===== config.mk =====
export PLATFORM = asap7
export DESIGN_NAME = channel_bank
export DESIGN_NICKNAME = d
export VERILOG_FILES = /design/src/rtl/channel_bank.sv
export SDC_FILE = /design/constraint.sdc
export NUM_CORES = 1
export LEC_CHECK = 0
export ABC_AREA = 1
export BUFFER_PORTS_ARGS = -buffer_cell BUFx2_ASAP7_75t_R
export CAP_MARGIN = 15
export CORE_MARGIN = 1.2
export CORE_UTILIZATION = 67
export CORNER = WC
export CTS_CLUSTER_DIAMETER = 5
export DETAILED_ROUTE_END_ITERATION = 16
export PLACE_DENSITY = 0.88
export SYNTH_ARGS = -nofsm -noshare
export SYNTH_HDL_FRONTEND = slang
export SYNTH_SLANG_ARGS = --single-unit

===== constraint.sdc =====
# times in ps, capacitances in fF
create_clock -name clk -period 4610 [get_ports clk]
set_input_delay 0 -clock clk [delete_from_list [all_inputs] [get_ports clk]]
set_output_delay 0 -clock clk [all_outputs]
set_load 5 [all_outputs]

===== src/rtl/channel_bank.sv =====
// rtl/channel_bank.sv - sixteen-channel sample register bank with saturating accumulator
// Registered operand reads with write bypass, shifted/saturated accumulator readout, sample output strobe.
module channel_bank #(
    parameter int data_width = 16,
    parameter int full_width = 2 * data_width + 8,
    parameter int n_channels = 16
) (
    input  logic                  clk,
    input  logic                  reset,
    input  logic                  enable,
    input  logic                  sample_tick,
    input  logic [3:0]            channel_write_addr,
    input  logic [data_width-1:0] channel_write_val,
    input  logic                  channel_write_enable,
    input  logic [full_width-1:0] accumulator_write_val,
    input  logic                  accumulator_write_enable,
    input  logic                  accumulator_add_enable,
    input  logic [3:0]            read_addr_a,
    input  logic [3:0]            read_addr_b,
    output logic [data_width-1:0] read_val_a,
    output logic [data_width-1:0] read_val_b,
    input  logic [4:0]            acc_shift,
    output logic [data_width-1:0] acc_read_val,
    input  logic [3:0]            out_channel,
    output logic [data_width-1:0] sample_out,
    output logic                  sample_out_valid
);

    logic [data_width-1:0] chan_q [n_channels];
    logic [full_width-1:0] acc_q, acc_d;
    logic [data_width-1:0] rd_a_q, rd_a_d, rd_b_q, rd_b_d;
    logic [data_width-1:0] acc_rd_q, acc_rd_d;
    logic [data_width-1:0] sample_q;
    logic                  sample_valid_q;

    logic [full_width:0]              acc_sum;
    logic [full_width-1:0]            acc_sat;
    logic signed [full_width-1:0]     acc_shifted;
    logic [full_width-data_width:0]   acc_upper;

    // One guard bit on the sum: guard and MSB disagreeing means the add overflowed.
    always_comb begin
        acc_sum = {acc_q[full_width-1], acc_q}
                + {accumulator_write_val[full_width-1], accumulator_write_val};
        if (acc_sum[full_width] != acc_sum[full_width-1])
            acc_sat = {acc_sum[full_width], {(full_width-1){~acc_sum[full_width]}}};
        else
            acc_sat = acc_sum[full_width-1:0];

        acc_d = acc_q;
        if (accumulator_write_enable)
            acc_d = accumulator_add_enable ? acc_sat : accumulator_write_val;
    end

    // Readout is taken from the next accumulator value so same-cycle updates show through.
    always_comb begin
        acc_shifted = $signed(acc_d) >>> acc_shift;
        acc_upper   = acc_shifted[full_width-1:data_width-1];
        if ((&acc_upper) || !(|acc_upper))
            acc_rd_d = acc_shifted[data_width-1:0];
        else
            acc_rd_d = {acc_shifted[full_width-1], {(data_width-1){~acc_shifted[full_width-1]}}};
    end

    always_comb begin
        rd_a_d = chan_q[read_addr_a];
        rd_b_d = chan_q[read_addr_b];
        if (channel_write_enable && channel_write_addr == read_addr_a)
            rd_a_d = channel_write_val;
        if (channel_write_enable && channel_write_addr == read_addr_b)
            rd_b_d = channel_write_val;
    end

    always_ff @(posedge clk or posedge reset) begin
        if (reset) begin
            for (int i = 0; i < n_channels; i++)
                chan_q[i] <= '0;
            acc_q          <= '0;
            rd_a_q         <= '0;
            rd_b_q         <= '0;
            acc_rd_q       <= '0;
            sample_q       <= '0;
            sample_valid_q <= 1'b0;
        end else begin
            // The strobe must drop even when enable falls right after a tick.
            sample_valid_q <= enable && sample_tick;
            if (enable) begin
                if (channel_write_enable)
                    chan_q[channel_write_addr] <= channel_write_val;
                acc_q    <= acc_d;
                rd_a_q   <= rd_a_d;
                rd_b_q   <= rd_b_d;
                acc_rd_q <= acc_rd_d;
                if (sample_tick)
                    sample_q <= chan_q[out_channel];
            end
        end
    end

    assign read_val_a       = rd_a_q;
    assign read_val_b       = rd_b_q;
    assign acc_read_val     = acc_rd_q;
    assign sample_out       = sample_q;
    assign sample_out_valid = sample_valid_q;

endmodule

== After elaboration in Yosys (flattened, before gate mapping) ==
Cells that the tools add are included.
Word-level totals
  memory bits (read-only): 0
  output and inout port bits: 65
  input bits: 84
  flip-flop bits (word level): 361
  memories kept: 0
  latch bits: 0
  RAM bits: 0
  word-level logic and storage cells: 66
Operators by class
  $mul: 0
  divide/modulo/power cells: 0
  muxes and demuxes: 18
  shift-type cells: 1
  eq/ne operators: 3
  bitwise operators: 6
  add/subtract/negate cells: 1
  reduce and logical (&&, ||, !) cells: 10
  order comparisons: 5
Operators by type and width (count)
  256-bit bitwise mux: 1
  16-bit binary-select mux with 4-bit select: 3
  16-bit two-way mux: 10
  40-bit two-way mux: 3
  16-bit demux with 4-bit select: 1
  40-bit by 40-bit adder with 41-bit output: 1
  40-bit by 5-bit >>> shifter with 40-bit output: 1
  25-bit AND reduction: 1
  25-bit OR reduction: 1
  5-bit >= comparator, second input constant: 4
  4-bit inverter with 5-bit output: 4
  4-bit == test: 2
  5-bit by 1-bit less-than comparator with 1-bit output, second input constant: 1
  1-bit logical AND: 4
  2-bit AND reduction: 2
  1-bit inverter: 2
  1-bit logical NOT: 1
  1-bit logical OR: 1
  1-bit != test: 1

== Logic depth before layout (Yosys ltp) ==
Gate-level depths: netlist (run 1).
  depth after elaboration: 10
  mapped depth: 36
  depth with buffers taken out: 34

== Worst setup path before layout (run 1) ==
Ideal clock, no wire load.
  kind: register to register
  start point: reg acc_q[32]
  end point: reg acc_rd_q[0], in the netlist acc_read_val[0]
  setup slack: 3272.0 ps
  stages on the path, launching flop included: 34
  required time: 4572.7 ps
  buffers on the path: 3
  library setup time: 37.3 ps
  data arrival time: 1300.6 ps
  clock period less this slack: 1338.0 ps
  path through: DFFASRHQNx1 -> XNOR2x2 -> AND2x2 -> AND3x1 -> AND2x2 -> INVx1 -> OAI21x1 -> INVx1 -> OAI21x1 -> AND5x1 -> OR3x1 -> FAx1 -> NOR2x1 -> INVx1 -> AND2x2 -> BUFx2 -> BUFx2 -> OAI21x1 -> OAI21x1 -> NAND2x1 -> AOI21x1 -> OAI21x1 -> AOI21x1 -> OAI21x1 -> NAND2x1 -> INVx1 -> AOI21x1 -> NOR3x1 -> NAND2x1 -> NOR2x2 -> NOR2x1 -> AOI21x1 -> BUFx6f -> AOI21x1
On the way
  cells in the longest elaborated chain, start to end: 10
  elaborated cells between the ends (all ways): 13
  classes of those cells: 1 x add/sub; 1 x eq/ne; 1 x shift; 4 x mux; 2 x bitwise; 4 x reduce/logical
RTL lines
  start, declared: RTL line 30  | logic [full_width-1:0] acc_q, acc_d;
  start signal, assigned: RTL line 78  | acc_q <= '0;
  start signal, assigned: RTL line 90  | acc_q <= acc_d;
  40-bit by 40-bit adder with 41-bit output: RTL line 44  | + {accumulator_write_val[full_width-1], accumulator_write_val};
  1-bit != test or 1-bit inverter (tied branches): RTL line 45, 46
  40-bit two-way mux: RTL line 45  | if (acc_sum[full_width] != acc_sum[full_width-1])
  40-bit two-way mux: RTL line 52  | acc_d = accumulator_add_enable ? acc_sat : accumulator_write_val;
  40-bit two-way mux (*): RTL line 51  | if (accumulator_write_enable)
  40-bit by 5-bit >>> shifter with 40-bit output (*): RTL line 57  | acc_shifted = $signed(acc_d) >>> acc_shift;
  25-bit OR reduction: RTL line 59  | if ((&acc_upper) || !(|acc_upper))
  1-bit logical NOT: RTL line 59
  1-bit logical OR: RTL line 59
  16-bit two-way mux (*): RTL line 59
  end signal, assigned: RTL line 93  | acc_rd_q <= acc_rd_d;
  end, declared: RTL line 32  | logic [data_width-1:0] acc_rd_q, acc_rd_d;
Every way passes the cells marked *; elsewhere a longest branch is shown, timed or not.
A chain may end at the register's enable or synchronous reset.

== Worst setup path in the final report (run 1) ==
  start point: reg acc_q[5]
  end point: reg acc_rd_q[5], in the netlist acc_read_val[5]
Same word-level chain as after synthesis.

==> impl_metrics.env, run 1 <==
export IMPL_status="finished, final reports clean"
export IMPL_synthTopCellsByArea="DFFASRHQNx1 (29%), AO21x1 (25%), NOR2x1 (8.3%), AOI21x1 (8.2%), OAI21x1 (6.3%)"
export IMPL_cts_root_buf="BUFx8"
export IMPL_setup_viol=0
export IMPL_via_count=41370
export IMPL_wl_m2_microns=3501
export IMPL_arrival_ps=1831
export IMPL_worst_pin_slew_ps=295.9
export IMPL_grt_overflow_total=0
export IMPL_gp_congestion=0.6692
export IMPL_drtIter0Drc=1308
export IMPL_clk_insertion_delay_late_ps=167
export IMPL_drc=0
export IMPL_p_clk_frac=0.318
export IMPL_htreeDepth=2
export IMPL_antenna_cells=0
export IMPL_hold_violations=0
export IMPL_cts_hold_fix_buffers=187
export IMPL_ys_ff_latch=360
export IMPL_avgSynthCellArea_sq_um=0.1166
export IMPL_finalCriticalPeriod_ps=1707
export IMPL_yosysWarnings=1
export IMPL_core_area_sq_um=703.0
export IMPL_drt_total_wl_microns=13840
export IMPL_max_slew_margin_rel=0.07540
export IMPL_p_per_area_mw_per_mm2=729.6
export IMPL_timing_fmax_ghz=0.5857
export IMPL_fin_crit_sh=0.3704
export IMPL_hold_class="input port to flop"
export IMPL_internal_power_mw=0.2325
export IMPL_seq_power_share=0.276
export IMPL_fin_setup_tns_ps=0
export IMPL_detail_route_wl_per_cell_microns=2.859
export IMPL_ant_nets=0
export IMPL_crit_family="simple AND/OR/NAND/NOR gates"
export IMPL_rows=98
export IMPL_yosys_area_top_type="DFFASRHQNx1"
export IMPL_via_per_inst=8.544
export IMPL_cts_num_sinks=360
export IMPL_combPwrFrac=0.406
export IMPL_post_cts_setup_buffers=0
export IMPL_yosysTopAreaCellShare=0.2873
export IMPL_wl_m3_microns=7024
export IMPL_yosysSeqAreaShare=0.2873
export IMPL_finClkSkew_ps=32.14
export IMPL_rsz0062_at_grt="false"
export IMPL_drt_first_pass_iters=7
export IMPL_die_h_microns=29.03
export IMPL_ios=149
export IMPL_p_leak_nw=4935
export IMPL_yosysUniqueCellTypes=42
export IMPL_max_cap_violations=0
export IMPL_critPathCaptureType="flop"
export IMPL_worstPathRequired_ps=4734
export IMPL_io_buffers=148
export IMPL_cts_buffer_depth=3
export IMPL_async_flop_share=1.000
export IMPL_critical_path_class="flop to flop"
export IMPL_cts_tree="built"
export IMPL_grt_total_usage=0.1930
export IMPL_grt_pass1_vias=36410
export IMPL_worstSetupStartpointType="flop"
export IMPL_crit_buf_inv=3
export IMPL_fill_cells=3430
export IMPL_syn_to_final_growth_pct=11.29
export IMPL_grt_start_max_net_pins=85
export IMPL_drive_gt1_frac=0.1795
export IMPL_cp_slowest_cell="DFFASRHQNx1"
export IMPL_synth_area_sq_um=475.0
export IMPL_start_util=0.6757
export IMPL_synth_ff_type="DFFASRHQNx1"
export IMPL_dp_cells=4544
export IMPL_clk_pin_slew_ps=17
export IMPL_fin_nets=4632
export IMPL_dieWidth_microns=29.03
export IMPL_hpwl_microns=8987
export IMPL_p_sw_frac=0.3843
export IMPL_peakVddDrop_v=0.0004816
export IMPL_syn_inst=4075
export IMPL_drv_slew=0
export IMPL_wl_m4_microns=2598
export IMPL_crit_path_max_incr_delay_ps=131
export IMPL_grt_pass1_wl_microns=20530
export IMPL_critPathMaxFanout=23
export IMPL_dieArea_sq_um=842.6
export IMPL_p_switching_mw=0.1483
export IMPL_cts_buffers=58
export IMPL_final_cells=4842
[power groups by stage]
stage / sequential (mW) / combinational (mW) / clock (mW)
2_1_floorplan: 0.105 / 0.132 / 0
3_3_place_gp: 0.107 / 0.148 / 0
3_5_place_dp: 0.107 / 0.150 / 0
4_1_cts: 0.106 / 0.154 / 0.122
5_1_grt: 0.108 / 0.162 / 0.125
6_report: 0.107 / 0.156 / 0.123
[area by class of cell]
type / instances / area (sq um) / share of cell area
Multi-Input combinational cell: 3076 / 299.4 / 0.5663
Clock buffer: 71 / 19.99 / 0.03781
Inverter: 296 / 13.68 / 0.02587
Timing Repair Buffer: 394 / 29.58 / 0.05596
Sequential cell: 360 / 136.5 / 0.2581
Tap cell: 246 / 7.173 / 0.01357
Tie cell: 360 / 15.75 / 0.02978
Clock inverter: 39 / 6.634 / 0.01255
[flip-flops by register name (all words and copies together), names as in the netlist]
register,cells
acc_q,40
sample_out,16
read_val_b,16
sample_out_valid,1
acc_read_val,15
read_val_a,16
chan_q,256
[cell families after synthesis]
| kind of cell | after synthesis | synth area share |
|---|---|---|
| buffers and inverters | 638 | 0.08232 |
| adders and majority gates | 4 | 0.001412 |
| xor gates and xnor gates | 73 | 0.02474 |
| DFF | 360 | 0.2873 |
| and+or+nand+nor | 862 | 0.1646 |
| other | 1 | 0.00009208 |
| AOI/OAI and AO/OA | 2137 | 0.4395 |
[worst paths after layout]
check / from / end / slack [ps] / depth (start not counted)
max in group asynchronous: reset / chan_q[98] / 4331 / 8
worst max register to register: acc_q[5] / acc_read_val[5] / 2903 / 32
worst max-delay path: acc_q[5] / acc_read_val[5] / 2903 / 32
worst min-delay path: acc_shift[4] / acc_read_val[12] / 5 / 6
min in group asynchronous: reset / acc_q[9] / 10 / 7
worst min register to register: sample_out[4] / sample_out[4] / 82 / 1
[synthesized netlist by cell type (all sizes together) (2+ instances only)]
library cell,instances
AND2,63
OA211,4
OA22,5
AOI22,2
OAI22,2
BUF,342
XOR2,47
NOR2,458
OR3,47
OA21,123
FA,2
DFFASRHQN,360
AOI21,335
AO22,43
AO21,1362
OR2,8
INV,296
NAND3,18
AND3,25
AOI211,2
NOR3,5
MAJ,2
OAI21,258
XNOR2,26
NAND2,236
[per-stage QoR]
step | hold WS, ps | power, mW | util | setup WS, ps | cell area, sq um
floorplan | 35.63 | 0.2379 | - | 2849 | 490.7
global placement | 55.70 | 0.2546 | 0.6945 | 2994 | 488.3
detailed placement | 56.04 | 0.2566 | 0.6945 | 2954 | 488.3
CTS | 0.007092 | 0.3815 | 0.7520 | 2931 | 528.6
global route | 1.525 | 0.3944 | 0.7521 | 2842 | 528.7
finish | 5.009 | 0.3857 | 0.7521 | 2903 | 528.7
[layer usage]
metal | vias up | track usage | share of wire
M1 | 14510 | - | -
M2 | 21740 | 0.4108 | 0.25
M3 | 4492 | 0.4172 | 0.51
M4 | 587 | 0.05544 | 0.19
M5 | 24 | 0.05245 | 0.046
M6 | 16 | 0.001171 | 0.0013
M7 | - | 0.007003 | 0.0043
[worst reg2reg max path, delay by kind of cell, from the launching register on]
kind,cells,stage delay (ps)
flip-flops,1,131
AND/OR/NAND/NOR,13,572
buffers and inverters,3,190
XOR/XNOR,1,79
AO/OA/AOI/OAI,14,578
adder cells (fa/ha/maj),1,123
[cells in the final DEF, fill, tap and decap left out, drive strengths merged, types with 10 or more instances in the layout]
master | netlist | layout
AND2 | 63 | 63
AND3 | 25 | 25
AO21 | 1362 | 1362
AO22 | 43 | 43
AOI21 | 335 | 335
BUF | 342 | 465
CKINVDC | 0 | 10
DFFASRHQN | 360 | 360
INV | 296 | 325
NAND2 | 236 | 236
NAND3 | 18 | 18
NOR2 | 458 | 458
OA21 | 123 | 123
OAI21 | 258 | 258
OR3 | 47 | 47
TIEHI | 1 | 360
XNOR2 | 26 | 26
XOR2 | 47 | 47
Note: power is estimated with default switching activity, not from simulation.
==> run 2, diff against run 1 <==
CORE_UTILIZATION = 63   (was 67)
PLACE_DENSITY = 0.83   (was 0.88)
clock period = 1697 ps   (was 4610 ps; I/O delays follow)
==> run 2 against run 1 <==
Utilization decreased by 4.3 points. First-iteration DRC count decreased by 13%. Routed wire length increased by 1.2%. Clock skew decreased by 17 ps. Largest power group unchanged. Worst hold slack got worse by 0.93 ps.
==> impl_metrics.env, run 2 (same netlist as run 1, synthesis figures left out) <==
export IMPL_status="finished, final reports clean"
export IMPL_cts_buffer_depth=3
export IMPL_finClkSkew_ps=14.72
export IMPL_ios=149
export IMPL_max_flop_register="chan_q"
export IMPL_max_slew_margin_rel=0.05418
export IMPL_max_cap_violations=0
export IMPL_fin_nets=4596
export IMPL_cts_hold_fix_buffers=137
export IMPL_syn_to_final_growth_pct=11.38
export IMPL_multi_input_area_sq_um=299.4
export IMPL_cp_slowest_cell="DFFASRHQNx1"
export IMPL_cts_buffers=68
export IMPL_fin_setup_tns_ps=0
export IMPL_seqCellArea_sq_um=136.5
export IMPL_grt_start_max_net_pins=88
export IMPL_via_per_inst=8.509
export IMPL_worstPathRequired_ps=1814
export IMPL_p_leak_nw=4985
export IMPL_via_count=40990
export IMPL_wl_m2_microns=3743
export IMPL_routed_top_layer="M6"
export IMPL_dieArea_sq_um=891.6
export IMPL_drv_slew=0
export IMPL_drtIter0Drc=1132
export IMPL_hpwl_microns=9145
export IMPL_drt_first_pass_iters=4
export IMPL_clk_insertion_delay_late_ps=141
export IMPL_cpMostUsedCell="OAI21x1"
export IMPL_worst_pin_slew_ps=302.7
export IMPL_final_cell_mix="AO21x1 (1362), NOR2x1 (449), DFFASRHQNx1 (360), TIEHIx1 (360), AOI21x1 (335)"
export IMPL_rsz0062_at_grt="false"
export IMPL_wl_m4_microns=2596
export IMPL_drive_gt1_frac=0.1742
export IMPL_peakVddDrop_v=0.001608
export IMPL_htreeDepth=3
export IMPL_fin_crit_sh=0.9487
export IMPL_drt_total_wl_microns=14020
export IMPL_grt_pass1_vias=35510
export IMPL_critical_path_class="flop to flop"
export IMPL_wl_m3_microns=7002
export IMPL_finalCriticalPeriod_ps=1610
export IMPL_grt_pass1_wl_microns=20630
export IMPL_antenna_cells=0
export IMPL_p_per_area_mw_per_mm2=2041
export IMPL_core_area_sq_um=746.6
export IMPL_cts_num_sinks=360
export IMPL_critPathLaunch="acc_q[5]"
export IMPL_pre_cts_slack_ps=128.6
export IMPL_io_buffers=148
export IMPL_hold_violations=0
export IMPL_cts_tree="built"
export IMPL_fin_area_sq_um=529.1
export IMPL_grt_overflow_total=0
export IMPL_gp_congestion=0.6169
export IMPL_timing_fmax_ghz=0.6211
export IMPL_power_mw=1.080
export IMPL_critPathCaptureType="flop"
export IMPL_drc=0
export IMPL_top_regs="chan_q: 256 flops, acc_q: 40 flops"
export IMPL_worstSetupStartpointType="flop"
export IMPL_arrival_ps=1727
export IMPL_setup_viol=0
export IMPL_cts_root_buf="BUFx8"
export IMPL_clk_pin_slew_ps=14
export IMPL_r2r_start="acc_q[5]"
export IMPL_die_h_microns=29.86
export IMPL_largest_reg_flops=256
export IMPL_fill_cells=3997
export IMPL_post_cts_setup_buffers=0
export IMPL_setup_ws_ps=86.97
export IMPL_hold_class="input port to async pin"
export IMPL_critPathMaxFanout=22
export IMPL_dieWidth_microns=29.86
export IMPL_final_common_cell="AO21x1"
export IMPL_crit_path_max_incr_delay_ps=128
export IMPL_placed_area_sq_um=488.9
export IMPL_rows=101
export IMPL_ant_nets=0
export IMPL_detail_route_wl_per_cell_microns=2.909
export IMPL_start_util=0.6363
export IMPL_grt_total_usage=0.1838
==> run 2: cell types whose count changed in the layout (fill, tap and decap cells not counted), sizes merged <==
cell / previous run / this run
INV: 325 / 316
CKINVDC: 10 / 6
BUF: 465 / 446
==> run 2: worst max-delay path, delay by kind of cell (launching register included) <==
family / cells / cell delay [ps]
fa+ha+maj: 1 / 124
compound gates: 14 / 511
flops: 1 / 128
xor+xnor: 1 / 79
simple gates: 14 / 539
buf+inv: 4 / 191
==> run 2: metrics by stage <==
| stage | std cells | utilization | hold WS [ps] |
|---|---|---|---|
| 2_1_floorplan | 4434 | - | 35.63 |
| 3_3_place_gp | 4556 | 0.6548 | 58.08 |
| 3_5_place_dp | 4556 | 0.6548 | 55.24 |
| 4_1_cts | 4817 | 0.7087 | 0.5813 |
| 5_1_grt | 4817 | 0.7087 | 1.658 |
| 6_report | 4817 | 0.7087 | 4.081 |
==> run 2: metal layers <==
metal | track usage | vias to the layer above
M6 | 0 | 0
M4 | 0.05836 | 544
M1 | - | 14440
M2 | 0.3984 | 21650
M7 | 0 | -
M3 | 0.3896 | 4349
M5 | 0.05254 | 8
==> run 2: power breakdown <==
part	internal, mW	switching, mW	leakage (nW)
Combinational	0.183	0.229	3450
Clock	0.258	0.118	607
Sequential	0.236	0.0509	923
Total	0.677	0.398	4980
==> run 2: final timing paths <==
| kind | end | slack (ps) | cells past startpoint |
|---|---|---|---|
| worst max-delay path | acc_read_val[13] | 87 | 34 |
| worst min-delay path | acc_q[8] | 4 | 6 |
| worst max register to register | acc_read_val[13] | 87 | 34 |
| worst min register to register | sample_out[12] | 83 | 1 |
| max in group asynchronous | chan_q[8] | 1431 | 7 |
| min in group clk | acc_q[29] | 6 | 6 |
==> run 2: area by class of cell <==
| class | count | area share |
|---|---|---|
| tie cells | 360 | 0.02976 |
| clock inverters | 26 | 0.007799 |
| clock buffers | 98 | 0.04916 |
| inverters | 296 | 0.02596 |
| well taps | 253 | 0.01394 |
| flip-flops and latches | 360 | 0.2579 |
| repair buffers | 348 | 0.04955 |
| multi-input cells | 3076 | 0.5659 |
